## config.mk

```make
export PLATFORM = asap7
export DESIGN_NAME = demapper_flat
export DESIGN_NICKNAME = d
export VERILOG_FILES = /design/src/rtl/demapper_if.sv /design/src/rtl/demapper.sv /design/src/flat_wrapper.sv
export SDC_FILE = /design/constraint.sdc
export NUM_CORES = 1
export LEC_CHECK = 0
export CELL_PAD_IN_SITES_DETAIL_PLACEMENT = 0
export CELL_PAD_IN_SITES_GLOBAL_PLACEMENT = 2
export CORE_MARGIN = 1
export CORE_UTILIZATION = 42
export CORNER = BC
export CTS_CLUSTER_DIAMETER = 8
export DETAILED_ROUTE_END_ITERATION = 10
export DONT_BUFFER_PORTS = 1
export PLACE_DENSITY = 0.92
export SLEW_MARGIN = 10
export SYNTH_ARGS = -nofsm -noshare
export SYNTH_HDL_FRONTEND = slang
export SYNTH_SLANG_ARGS = --single-unit
```

## constraint.sdc

```tcl
# times in ps, capacitances in fF
create_clock -name i_clk -period 360 [get_ports i_clk]
set_clock_uncertainty 20 [all_clocks]
set_input_delay 72 -clock i_clk [delete_from_list [all_inputs] [get_ports i_clk]]
set_output_delay 72 -clock i_clk [all_outputs]
set_load 0.5 [all_outputs]
```

## src/rtl/demapper_if.sv

```systemverilog
// Line-side byte stream into the demapper and payload byte stream out of it.
interface demapper_if;
    logic [7:0] i_frame_data;
    logic       i_frame_data_valid;
    logic [7:0] o_pyld_data;
    logic       o_pyld_data_valid;
    logic       i_pyld_ready;
    logic       o_pyld_drop;

    modport master (
        input  i_frame_data,
        input  i_frame_data_valid,
        input  i_pyld_ready,
        output o_pyld_data,
        output o_pyld_data_valid,
        output o_pyld_drop
    );

    modport slave (
        output i_frame_data,
        output i_frame_data_valid,
        output i_pyld_ready,
        input  o_pyld_data,
        input  o_pyld_data_valid,
        input  o_pyld_drop
    );
endinterface

```

## src/rtl/demapper.sv

```systemverilog
// Frame aligner and payload extractor: FAS hunt, overhead strip, CRC-8 check.
module demapper #(
    parameter int unsigned COLS       = 1024,
    parameter int unsigned OH_COLS    = 4,
    parameter logic [7:0]  FAS0       = 8'hF6,
    parameter logic [7:0]  FAS1       = 8'h28,
    parameter int unsigned MISS_LIMIT = 3
) (
    input  logic       i_clk,
    input  logic       i_rst,
    demapper_if.master bus,
    output logic       o_in_sync,
    output logic       o_lof,
    output logic       o_crc_ok,
    output logic       o_crc_err,
    output logic       o_retrans_req
);
    localparam int unsigned CW = $clog2(COLS);
    localparam int unsigned MW = $clog2(MISS_LIMIT + 1);

    typedef enum logic [1:0] {HUNT, PRESYNC, SYNC} state_e;

    state_e        state_q, state_d;
    logic [CW-1:0] col_q, col_d;
    logic [1:0]    row_q, row_d;
    logic [7:0]    crc_q, crc_d;
    logic [MW-1:0] miss_q, miss_d;
    logic          armed_q, armed_d;
    logic          full_q, full_d;
    logic [7:0]    prev_q;
    logic          prev_vld_q;
    logic [7:0]    pyld_q;
    logic          pyld_vld_q, pyld_vld_d;
    logic          sync_q, lof_q, lof_d;
    logic          ok_q, ok_d, err_q, err_d;

    logic [7:0] din;
    logic       vld;
    logic       fas_hit, at_fas, at_crc, at_arm, is_pyld;

    assign din = bus.i_frame_data;
    assign vld = bus.i_frame_data_valid;

    function automatic logic [7:0] crc8_step(input logic [7:0] c,
                                             input logic [7:0] d);
        logic [7:0] r;
        r = c ^ d;
        for (int i = 0; i < 8; i++)
            r = r[7] ? ((r << 1) ^ 8'h07) : (r << 1);
        return r;
    endfunction

    always_comb begin
        fas_hit    = prev_vld_q && (prev_q == FAS0) && (din == FAS1);
        at_fas     = (row_q == 2'd0) && (col_q == CW'(1));
        at_crc     = (row_q == 2'd0) && (col_q == CW'(2));
        at_arm     = (row_q == 2'd0) && (col_q == CW'(OH_COLS));
        is_pyld    = (col_q >= CW'(OH_COLS));
        state_d    = state_q;
        col_d      = col_q;
        row_d      = row_q;
        crc_d      = crc_q;
        miss_d     = miss_q;
        armed_d    = armed_q;
        full_d     = full_q;
        pyld_vld_d = 1'b0;
        lof_d      = 1'b0;
        ok_d       = 1'b0;
        err_d      = 1'b0;
        if (vld) begin
            col_d = col_q + 1'b1;
            if (col_q == CW'(COLS - 1))
                row_d = row_q + 1'b1;
            if (is_pyld)
                crc_d = crc8_step(at_arm ? 8'h00 : crc_q, din);
            // Remember whether this frame began aligned; only such frames arm the check.
            if ((row_q == 2'd0) && (col_q == '0))
                full_d = (state_q == SYNC);
            unique case (state_q)
                HUNT: begin
                    if (fas_hit) begin
                        state_d = PRESYNC;
                        row_d   = 2'd0;
                        col_d   = CW'(2);
                    end
                end
                PRESYNC: begin
                    if (at_fas) begin
                        state_d = fas_hit ? SYNC : HUNT;
                        miss_d  = '0;
                        armed_d = 1'b0;
                    end
                end
                SYNC: begin
                    pyld_vld_d = is_pyld;
                    if (at_crc && armed_q) begin
                        ok_d  = (din == crc_q);
                        err_d = (din != crc_q);
                    end
                    if (at_arm && full_q)
                        armed_d = 1'b1;
                    if (at_fas) begin
                        if (fas_hit) begin
                            miss_d = '0;
                        end else if (miss_q == MW'(MISS_LIMIT - 1)) begin
                            state_d = HUNT;
                            miss_d  = '0;
                            lof_d   = 1'b1;
                        end else begin
                            miss_d = miss_q + 1'b1;
                        end
                    end
                end
                default: state_d = HUNT;
            endcase
            if (state_d != SYNC)
                armed_d = 1'b0;
        end
    end

    always_ff @(posedge i_clk) begin
        if (!i_rst) begin
            state_q    <= HUNT;
            col_q      <= '0;
            row_q      <= '0;
            crc_q      <= '0;
            miss_q     <= '0;
            armed_q    <= 1'b0;
            full_q     <= 1'b0;
            prev_q     <= '0;
            prev_vld_q <= 1'b0;
            pyld_q     <= '0;
            pyld_vld_q <= 1'b0;
            sync_q     <= 1'b0;
            lof_q      <= 1'b0;
            ok_q       <= 1'b0;
            err_q      <= 1'b0;
        end else begin
            state_q    <= state_d;
            col_q      <= col_d;
            row_q      <= row_d;
            crc_q      <= crc_d;
            miss_q     <= miss_d;
            armed_q    <= armed_d;
            full_q     <= full_d;
            if (vld) begin
                prev_q     <= din;
                prev_vld_q <= 1'b1;
            end
            if (pyld_vld_d)
                pyld_q <= din;
            pyld_vld_q <= pyld_vld_d;
            sync_q     <= (state_d == SYNC);
            lof_q      <= lof_d;
            ok_q       <= ok_d;
            err_q      <= err_d;
        end
    end

    // The line never stalls: a byte offered while the client is not ready is lost.
    assign bus.o_pyld_data       = pyld_q;
    assign bus.o_pyld_data_valid = pyld_vld_q;
    assign bus.o_pyld_drop       = pyld_vld_q & ~bus.i_pyld_ready;

    assign o_in_sync     = sync_q;
    assign o_lof         = lof_q;
    assign o_crc_ok      = ok_q;
    assign o_crc_err     = err_q;
    assign o_retrans_req = err_q;
endmodule

```

## src/flat_wrapper.sv

```systemverilog
// flat-port wrapper written by rule: the top's interface ports become plain ports
module demapper_flat 
#(
    parameter int unsigned COLS       = 1024,
    parameter int unsigned OH_COLS    = 4,
    parameter logic [7:0]  FAS0       = 8'hF6,
    parameter logic [7:0]  FAS1       = 8'h28,
    parameter int unsigned MISS_LIMIT = 3
)
  (i_clk, i_rst, o_in_sync, o_lof, o_crc_ok, o_crc_err, o_retrans_req, bus_i_frame_data, bus_i_frame_data_valid, bus_i_pyld_ready, bus_o_pyld_data, bus_o_pyld_data_valid, bus_o_pyld_drop);
  demapper_if bus_i ();
  input  logic i_clk;
  input  logic i_rst;
  output logic o_in_sync;
  output logic o_lof;
  output logic o_crc_ok;
  output logic o_crc_err;
  output logic o_retrans_req;
  input wire logic [$bits(bus_i.i_frame_data)-1:0] bus_i_frame_data;
  input wire logic [$bits(bus_i.i_frame_data_valid)-1:0] bus_i_frame_data_valid;
  input wire logic [$bits(bus_i.i_pyld_ready)-1:0] bus_i_pyld_ready;
  output wire logic [$bits(bus_i.o_pyld_data)-1:0] bus_o_pyld_data;
  output wire logic [$bits(bus_i.o_pyld_data_valid)-1:0] bus_o_pyld_data_valid;
  output wire logic [$bits(bus_i.o_pyld_drop)-1:0] bus_o_pyld_drop;
  assign bus_i.i_frame_data = bus_i_frame_data;
  assign bus_i.i_frame_data_valid = bus_i_frame_data_valid;
  assign bus_i.i_pyld_ready = bus_i_pyld_ready;
  assign bus_o_pyld_data = bus_i.o_pyld_data;
  assign bus_o_pyld_data_valid = bus_i.o_pyld_data_valid;
  assign bus_o_pyld_drop = bus_i.o_pyld_drop;
  demapper #(.COLS(COLS), .OH_COLS(OH_COLS), .FAS0(FAS0), .FAS1(FAS1), .MISS_LIMIT(MISS_LIMIT)) u_core (.i_clk(i_clk), .i_rst(i_rst), .bus(bus_i), .o_in_sync(o_in_sync), .o_lof(o_lof), .o_crc_ok(o_crc_ok), .o_crc_err(o_crc_err), .o_retrans_req(o_retrans_req));
endmodule
```

==> results of run 1 <==
-- through the flow --
stage          util [%]  hold WS [ps]  cell area (um2)
5_1_grt            44.9          4.10             40.8
3_3_place_gp       44.1          15.5             40.1
2_1_floorplan         -          14.6             39.0
6_report           44.9          6.80             40.8
4_1_cts            44.9          7.88             40.8
3_5_place_dp       44.1          15.9             40.1
-- registers in the layout, indices dropped and copies added, names as in the netlist, 2 cells and up --
| signal | cells |
|---|---|
| u_core.prev_q | 8 |
| u_core.state_q | 2 |
| u_core.crc_q | 8 |
| u_core.row_q | 2 |
| u_core.miss_q | 2 |
| u_core.bus.o_pyld_data | 8 |
| u_core.col_q | 10 |
-- worst max-delay path by stage --
stage | slack, ps | to | cells past startpoint
6_report | 73 | u_core.crc_q[2] | 7
5_1_grt | 65 | u_core.crc_q[2] | 7
4_1_cts | 73 | u_core.crc_q[2] | 7
3_5_place_dp | 76 | u_core.crc_q[7] | 7
3_3_place_gp | 78 | u_core.crc_q[7] | 7
2_1_floorplan | 82 | u_core.row_q[1] | 7
-- report_power, final --
group          switching (W)  internal, W  leakage, nW  total (W)
sequential        0.00000407     0.000205         7.86   0.000209
clock              0.0000660    0.0000340        0.440  0.0000999
combinational      0.0000234    0.0000301         17.2  0.0000535
total              0.0000934     0.000269         25.5   0.000363
-- cells by family (layout without fill, tap and decap cells) --
group / Yosys count / in the layout / share of synthesized area (%)
and+or+nand+nor: 125 / 125 / 30.4
DFF: 48 / 48 / 35.9
buffers and inverters: 48 / 43 / 6.54
xor gates and xnor gates: 27 / 27 / 11.3
AOI/OAI and AO/OA: 51 / 51 / 15.9
-- routing by layer --
metal / track usage, % / share of wire (%) / up-vias
M7: 0 / 0 / -
M6: 0 / 0 / 0
M5: 1.71 / 2.7 / 0
M4: 1.66 / 7.0 / 14
M3: 12.1 / 48 / 86
M2: 13.1 / 42 / 1331
M1: - / - / 995
-- Yosys cell counts, drive strengths merged --
cell type and count:
OR2 6, OA21 10, OAI22 1, AND4 8
DFFHQN 48, AO221 1, AOI211 1, OA31 1
AND3 18, OA221 2, OR3 8, OR4 5
AO22 1, NAND2 42, AND2 11, AND5 4
NOR3 3, OA22 1, BUF 14, OR5 5
OA211 24, AOI21 2, NOR2 15, OAI21 4
XOR2 8, INV 34, XNOR2 19, AO21 3
-- area by class of cell --
type                            count  share of cell area, %
Clock inverter                      1                  0.179
Clock buffer                        7                   1.47
Inverter                           34                   3.65
Sequential cell                    48                   34.3
Tap cell                           70                   5.01
Timing Repair Buffer                1                  0.215
Multi-Input combinational cell    203                   55.2
-- critical path, delay by kind of cell, from the launching register on --
kind | cells | cell delay [ps]
flip-flops | 1 | 56
XOR/XNOR | 3 | 72
AND/OR/NAND/NOR | 2 | 88
AO/OA/AOI/OAI | 2 | 37
==> metrics.cfg, run 1 <==
[placement]
dp_cells = 356
place_ws_ps = 75.5
dp_hpwl_um = 464
io_buffers = 0
place_congestion = 0.528

[hold_path]
hold_depth = 1
hold_path_end = u_core.miss_q[0]
hold_start = i_rst
hold_class = in2reg

[critical_path]
arrival_ps = 299
path_common_cell = XNOR2x2
timing.critical_path.required_ps = 372
crit_path_end_kind = flip-flop
worstPathCellList = AND4x2, AND5x2, OA221x2, XNOR2x2, XNOR2x2, XNOR2x1, OAI22x1
worstRegToRegCells = 7
start_kind = flip-flop
rr_startpoint = u_core.col_q[6]
reg2reg_to = u_core.crc_q[2]
cp_slowest_cell = DFFHQNx1
cp_max_fo = 18
critPathMaxStageDelay_ps = 56
r2r_setup_slack_ps = 73
path_class = reg2reg
startpoint = u_core.col_q[6]

[floorplan]
die_height_um = 11.6
rows = 35
start_util_pct = 43.0
dieArea_um2 = 135
io_pins = 27
coreArea_um2 = 90.8
die_w_um = 11.6

[route]
wl_m2_um = 263
drt_iter0_drc = 56
ant_nets = 0
wire_per_inst_um = 1.73
wl_m4_um = 44
routed_wl_um = 631
drt-vias-per-instance = 6.66
vias = 2426
route.m3.wl_um = 306
firstDrtPassIters = 3
drc = 0

[sta]
layout_min_cycle_time_ps = 287
rsz0062_at_grt = no
max-slew-margin-rel_pct = 69.6
slew_violations = 0
fmax_mhz = 3490
worst_slew_pin_slew_ps = 97.4
period_share_pct = 79.7
finalSetupViolations = 0
hold_viol = 0
fin_ws_ps = 73.2
fin_setup_tns_ps = 0

[synthesis]
synth_area_leader_cell = DFFHQNx1
yosysUniqueCellTypes = 35
syn_area_per_cell_um2 = 0.131
syn_nets = 311
synthDominantCellAreaShare_pct = 35.9
synthTopCellsByArea = DFFHQNx1, NAND2x1, OA211x2
ys_seq_area_share_pct = 35.9
synthCells = 299
ys_warn_count = 1
synthesis.area_um2 = 39.0
synth_seq_cells = 48

[global_routing]
grt_max_degree = 33
first_global_vias = 2310
grt_pass1_wl_um = 1050
grt_overflow = 0
grt_usage_pct = 5.88

[clock_tree]
htree_levels = 2
clk_latency_ps = 42
postCtsHoldBufs = 0
cts_setup_buffers = 0
cts_resized = 0
clock_sinks = 48
cts_tree = done
path_clk_slew_ps = 33
cts_max_path_buffers = 2
numCtsBuffers = 5
clock-root-buffer = BUFx2

[cells_and_area]
seq_area_um2 = 14.0
drive_gt1_share_pct = 30.3
layout_common_cells = DFFHQNx1, NAND2x1, INVx1
final_common_cell = DFFHQNx1
diodes = 0
final_nets = 305
final_cells = 364
syn_to_final_growth_pct = 4.44
multiInputGateArea_um2 = 22.5
fillers = 451

[power_and_ir_drop]
p_per_area_mw_per_mm2 = 8900
p_leak_nw = 25.5
peakVddDrop_mv = 2.23
power_w = 0.000363

[run_status]
status = completed

[job]
cap_violations = 0

No activity file was read; power rests on OpenSTA's default activity.
==> inputs of run 2 (changes only) <==
--- a/config.mk
+++ b/config.mk
@@ -5,10 +5,11 @@
 export SDC_FILE = /design/constraint.sdc
 export NUM_CORES = 1
 export LEC_CHECK = 0
+export ABC_AREA = 1
 export CELL_PAD_IN_SITES_DETAIL_PLACEMENT = 0
 export CELL_PAD_IN_SITES_GLOBAL_PLACEMENT = 2
 export CORE_MARGIN = 1
-export CORE_UTILIZATION = 42
+export CORE_UTILIZATION = 41
 export CORNER = BC
 export CTS_CLUSTER_DIAMETER = 8
 export DETAILED_ROUTE_END_ITERATION = 10
==> constraint.sdc (replaced) <==
# times in ps, capacitances in fF
create_clock -name i_clk -period 300 [get_ports i_clk]
set_clock_uncertainty 20 [all_clocks]
set_input_delay 60 -clock i_clk [delete_from_list [all_inputs] [get_ports i_clk]]
set_output_delay 60 -clock i_clk [all_outputs]
set_load 0.5 [all_outputs]
==> run 2 against run 1 <==
Effect of this change:
- fmax grew 7.5%
- routed wire length rose by 11%
- global-route usage up 0.42 points
- register-to-register slack got worse by 40 ps
- clock power increased by 26%
- critical path type unchanged
- critical endpoint unchanged
- largest cell class unchanged
==> metrics.cfg, run 2 <==
[floorplan]
coreArea_um2 = 95.5  ; +5.2%
dieArea_um2 = 142  ; +4.5%
die_height_um = 11.9  ; +2.2%
io_pins = 27  ; unchanged
die_w_um = 11.9  ; +2.2%
start_util_pct = 42.1  ; -0.91 points
rows = 36  ; +2.9%

[route]
route.m3.wl_um = 338  ; +10%
wire_per_inst_um = 1.74  ; +0.38%
ant_nets = 0  ; unchanged
drc = 0  ; unchanged
drt-vias-per-instance = 6.44  ; -3.4%
wl_m2_um = 287  ; +9.1%
drt_iter0_drc = 40  ; -29%
vias = 2602  ; +7.3%
wl_m4_um = 53  ; +20%
firstDrtPassIters = 3  ; unchanged
routed_wl_um = 703  ; +11%

[cells_and_area]
layout_common_cells = INVx1, DFFHQNx1, NAND2x1
diodes = 0  ; unchanged
final_nets = 344  ; +13%
largest_reg_flops = 10  ; unchanged
final_common_cell = INVx1
syn_to_final_growth_pct = 6.53
fillers = 504  ; +12%
regMostFlops = u_core.col_q
drive_gt1_share_pct = 26.8  ; -3.5 points

[power_and_ir_drop]
pwr-share-seq_pct = 55.7  ; -2.0 points
combPwrFrac_pct = 16.4  ; +1.6 points
p_per_area_mw_per_mm2 = 10600  ; +19%
internal_power_w = 0.000332  ; +23%
p_sw_w = 0.000120  ; +29%
peakVddDrop_mv = 2.57  ; +15%
p_clk_share_pct = 28.0  ; +0.4 points
p_leak_nw = 25.9  ; +1.7%
sw_frac_of_total_pct = 26.6  ; +0.88 points

[clock_tree]
clk_latency_ps = 42  ; about the same
cts_resized = 0  ; unchanged
cts_setup_buffers = 0  ; unchanged
clock_sinks = 48  ; unchanged
htree_levels = 2  ; unchanged
cts_tree = done
numCtsBuffers = 5  ; unchanged
path_clk_slew_ps = 31  ; -2 ps
cts_max_path_buffers = 2  ; unchanged
postCtsHoldBufs = 7  ; +7
clock-root-buffer = BUFx2

[critical_path]
timing.critical_path.required_ps = 313  ; -59 ps
worstPathCellList = NAND2x1, NOR2x1, NAND2x1, OAI21x1, XOR2x2, XOR2x2, AOI21x1, NOR2x1, AOI21x1, AOI21x1
critPathTopFamily = simple AND/OR/NAND/NOR gates
crit_path_end_kind = flip-flop
path_class = reg2reg
critPathMaxStageDelay_ps = 64  ; +8 ps
path_common_cell = AOI21x1
worstRegToRegCells = 10  ; +3
rr_startpoint = u_core.col_q[0]
cp_slowest_cell = DFFHQNx1
critPathBufInv = 0  ; unchanged
reg2reg_to = u_core.crc_q[2]
startpoint = u_core.col_q[0]
arrival_ps = 280  ; -19 ps
start_kind = flip-flop
cp_max_fo = 7  ; -11
r2r_setup_slack_ps = 33  ; -40 ps

[sta]
fin_setup_tns_ps = 0  ; unchanged
period_share_pct = 88.9  ; +9.2 points
slew_violations = 0  ; unchanged
hold_viol = 0  ; unchanged
rsz0062_at_grt = no
finalSetupViolations = 0  ; unchanged
fin_ws_ps = 33.3  ; -39.9 ps
max-slew-margin-rel_pct = 74.4  ; +4.8 points
fmax_mhz = 3750  ; +7.5%
worst_slew_pin_slew_ps = 82.0  ; -15.4 ps
layout_min_cycle_time_ps = 267  ; -20.1 ps

[synthesis]
synth_seq_cells = 48  ; unchanged
synth_ff_type = DFFHQNx1
syn_area_per_cell_um2 = 0.124  ; -5.3%
synthCells = 325  ; +8.7%
synthTopCellsByArea = DFFHQNx1, NAND2x1, INVx1
synthDominantCellAreaShare_pct = 34.8  ; -1.0 points
ys_warn_count = 1  ; unchanged
yosysMostFrequentCell = INVx1
ys_seq_area_share_pct = 34.8  ; -1.0 points
async_reset_ff_share_pct = 0  ; unchanged
synth_area_leader_cell = DFFHQNx1
syn_nets = 337  ; +8.4%
yosysUniqueCellTypes = 31  ; -11%
synthesis.area_um2 = 40.2  ; +2.9%
synthTopCellsByCount = INVx1, DFFHQNx1, NAND2x1

[placement]
place_congestion = 0.531  ; +0.66%
place_ws_ps = 34.6  ; -41.0 ps
dp_hpwl_um = 514  ; +11%
io_buffers = 0  ; unchanged

[hold_path]
hold_class = in2reg
hold_depth = 2  ; +1
hold_start = bus_i_frame_data[0]
hold_path_end = u_core.prev_q[0]

[global_routing]
grt_max_degree = 22  ; -33%
grt_usage_pct = 6.30  ; +0.42 points
first_global_vias = 2417  ; +4.6%
grt_overflow = 0  ; unchanged
grt_pass1_wl_um = 1140  ; +8.1%

[run_status]
status = completed

[job]
cap_violations = 0  ; unchanged

==> run 2: final cells by class <==
type / count / area, um2 / share of cell area, %
clock buffer: 7 / 0.671 / 1.57
tap: 72 / 2.10 / 4.90
inverter: 62 / 2.93 / 6.85
multi-input combinational: 206 / 22.5 / 52.5
sequential: 48 / 14.0 / 32.7
timing repair buffer: 9 / 0.656 / 1.53
==> run 2: cells by family after synthesis <==
group                  share of synthesized area, %
buffers and inverters                          9.29
XOR/XNOR                                       8.06
flip-flops                                     34.8
AO/OA/AOI/OAI                                  21.6
AND/OR/NAND/NOR                                26.2
==> run 2: worst max-delay path by stage <==
stage                 endpoint  slack (ps)  depth (start not counted)
2_1_floorplan  u_core.crc_q[5]          51                         11
3_3_place_gp   u_core.crc_q[2]          35                         10
3_5_place_dp   u_core.crc_q[2]          35                         10
4_1_cts        u_core.crc_q[2]          32                         10
5_1_grt        u_core.crc_q[2]          24                         10
6_report       u_core.crc_q[2]          33                         10
==> run 2: per-stage QoR <==
stage	cell area, um2	cells	hold slack [ps]	util (%)	power [W]
2_1_floorplan	40.2	325	20.9	-	0.000331
5_1_grt	42.8	404	1.77	44.8	0.000463
3_5_place_dp	41.5	388	23.6	43.4	0.000331
4_1_cts	42.7	402	0.188	44.7	0.000453
6_report	42.8	404	3.55	44.8	0.000452
3_3_place_gp	41.5	388	23.0	43.4	0.000331
==> run 2: layer usage <==
metal	part of all wire, %	track usage (%)	vias up
M5	3.3	1.89	0
M3	48	12.7	97
M4	7.5	1.45	17
M1	-	-	1055
M2	41	14.6	1433
M6	0	0	0
M7	0	0	-
==> run 2: power groups by stage <==
stage,sequential [W],combinational (W),clock (W)
after floorplan,0.000258,0.0000722,0
after global placement,0.000261,0.0000701,0
after detailed placement,0.000261,0.0000703,0
after CTS,0.000252,0.0000736,0.000127
after global routing,0.000252,0.0000776,0.000134
final,0.000252,0.0000741,0.000126
==> inputs of run 3 (changes only) <==
--- a/config.mk
+++ b/config.mk
@@ -9,12 +9,12 @@
 export CELL_PAD_IN_SITES_DETAIL_PLACEMENT = 0
 export CELL_PAD_IN_SITES_GLOBAL_PLACEMENT = 2
 export CORE_MARGIN = 1
-export CORE_UTILIZATION = 41
+export CORE_UTILIZATION = 30
 export CORNER = BC
 export CTS_CLUSTER_DIAMETER = 8
 export DETAILED_ROUTE_END_ITERATION = 10
 export DONT_BUFFER_PORTS = 1
-export PLACE_DENSITY = 0.92
+export PLACE_DENSITY = 0.74
 export SLEW_MARGIN = 10
 export SYNTH_ARGS = -nofsm -noshare
 export SYNTH_HDL_FRONTEND = slang
==> run 3 against run 2 <==
Effect of this change:
- global-route usage is 1.2 points lower
- worst setup slack better by 0.33 ps
- cell area rose by 1.2%
- final cell count is 3.0% higher
- register-to-register slack barely moved
- fmax up 0.12%
- critical endpoint unchanged
- core utilization fell by 12 points
- largest power group unchanged
- critical path depth unchanged
==> metrics.cfg, run 3 (same netlist as run 2, synthesis figures left out) <==
[floorplan]
rows = 42  ; +17%
die_w_um = 13.6  ; +14%
io_pins = 27  ; unchanged
die_height_um = 13.6  ; +14%
dieArea_um2 = 184  ; +30%
coreArea_um2 = 130  ; +37%
start_util_pct = 30.8  ; -11 points

[clock_tree]
cts_max_path_buffers = 2  ; unchanged
numCtsBuffers = 5  ; unchanged
htree_levels = 2  ; unchanged
path_clk_slew_ps = 21  ; -10 ps
clock_sinks = 48  ; unchanged
postCtsHoldBufs = 8  ; +1
cts_tree = done
cts_setup_buffers = 0  ; unchanged
clock-root-buffer = BUFx4
clk_latency_ps = 43  ; +2 ps
cts_resized = 0  ; unchanged

[cells_and_area]
syn_to_final_growth_pct = 7.77
drive_gt1_share_pct = 26.8  ; unchanged
regMostFlops = u_core.col_q
layout_common_cells = INVx1, DFFHQNx1, NAND2x1
final_common_cell = INVx1
largest_reg_flops = 10  ; unchanged
final_nets = 343  ; -0.29%
final_cells = 416  ; +3.0%
diodes = 0  ; unchanged

[sta]
max-slew-margin-rel_pct = 74.9  ; +0.49 points
fin_setup_tns_ps = 0  ; unchanged
fmax_mhz = 3750  ; +0.12%
finalSetupViolations = 0  ; unchanged
fin_ws_ps = 33.6  ; +0.328 ps
slew_violations = 0  ; unchanged
layout_min_cycle_time_ps = 266  ; -0.328 ps
period_share_pct = 88.8  ; -0.11 points
rsz0062_at_grt = no
worst_slew_pin_slew_ps = 80.4  ; -1.57 ps
hold_viol = 0  ; unchanged

[critical_path]
r2r_setup_slack_ps = 34  ; about the same
critPathTopFamily = simple AND/OR/NAND/NOR gates
arrival_ps = 282  ; +2 ps
critPathBufInv = 0  ; unchanged
worstPathCellList = NAND2x1, NOR2x1, NAND2x1, OAI21x1, XOR2x2, XOR2x2, AOI21x1, NOR2x1, AOI21x1, AOI21x1
cp_slowest_cell = DFFHQNx1
path_common_cell = AOI21x1
critPathMaxStageDelay_ps = 62  ; about the same
crit_path_end_kind = flip-flop
start_kind = flip-flop
cp_max_fo = 7  ; unchanged
timing.critical_path.required_ps = 316  ; +3 ps
path_class = reg2reg

[placement]
place_congestion = 0.542  ; +2.1%
dp_hpwl_um = 554  ; +7.8%
io_buffers = 0  ; unchanged
place_ws_ps = 34.1  ; -0.420 ps
dp_cells = 400  ; +3.1%

[route]
wire_per_inst_um = 1.78  ; +2.2%
ant_nets = 0  ; unchanged
drc = 0  ; unchanged
routed_wl_um = 740  ; +5.3%
firstDrtPassIters = 2  ; -1
drt_iter0_drc = 31  ; -23%
drt-vias-per-instance = 6.27  ; -2.7%
vias = 2607  ; +0.19%

[run_status]
status = completed

[power_and_ir_drop]
power_w = 0.000475  ; +4.9%
p_per_area_mw_per_mm2 = 11000  ; +3.7%
peakVddDrop_mv = 2.91  ; +13%
p_leak_nw = 26.1  ; +0.65%

[global_routing]
first_global_vias = 2392  ; -1.0%
grt_pass1_wl_um = 1180  ; +3.4%
grt_max_degree = 22  ; unchanged
grt_overflow = 0  ; unchanged
grt_usage_pct = 5.09  ; -1.2 points

[job]
cap_violations = 0  ; unchanged

[hold_path]
hold_class = in2reg

==> run 3: cell type report <==
cell class	count	area (um2)
Clock buffer	7	0.816
Clock inverter	1	0.0729
Fill cell	598	87.1
Inverter	62	2.93
Multi-Input combinational cell	206	22.5
Sequential cell	48	14.0
Tap cell	84	2.45
Timing Repair Buffer	8	0.583
==> run 3: path summary, 6_finish.rpt <==
| path | start | depth (start not counted) | endpoint |
|---|---|---|---|
| max | u_core.col_q[0] | 10 | u_core.crc_q[2] |
| min | bus_i_frame_data[0] | 2 | u_core.prev_q[0] |
| max reg2reg | u_core.col_q[0] | 10 | u_core.crc_q[2] |
| min reg2reg | u_core.miss_q[0] | 1 | u_core.miss_q[0] |
==> run 3: power breakdown <==
group | leakage [nW] | internal [W] | total, W | switching (W)
logic | 17.5 | 0.0000354 | 0.0000735 | 0.0000382
registers | 7.86 | 0.000246 | 0.000251 | 0.00000522
clock network | 0.701 | 0.0000687 | 0.000150 | 0.0000809
==> run 3: metal layers <==
metal  global-route usage [%]  share of wire (%)  routed length [um]
M7                          0                  0                   0
M6                          0                  0                   0
M5                       1.49                3.4                  25
M4                       1.43                5.7                  42
M3                       10.0                 46                 344
M2                       11.9                 44                 328
==> run 3: through the flow <==
stage          utilization (%)  hold slack [ps]  instance area (um2)
2_1_floorplan                -             20.9                 40.2
3_3_place_gp              32.1             23.1                 41.8
3_5_place_dp              32.1             23.3                 41.8
4_1_cts                   33.2            0.452                 43.3
5_1_grt                   33.2            0.937                 43.3
6_report                  33.2             2.02                 43.3
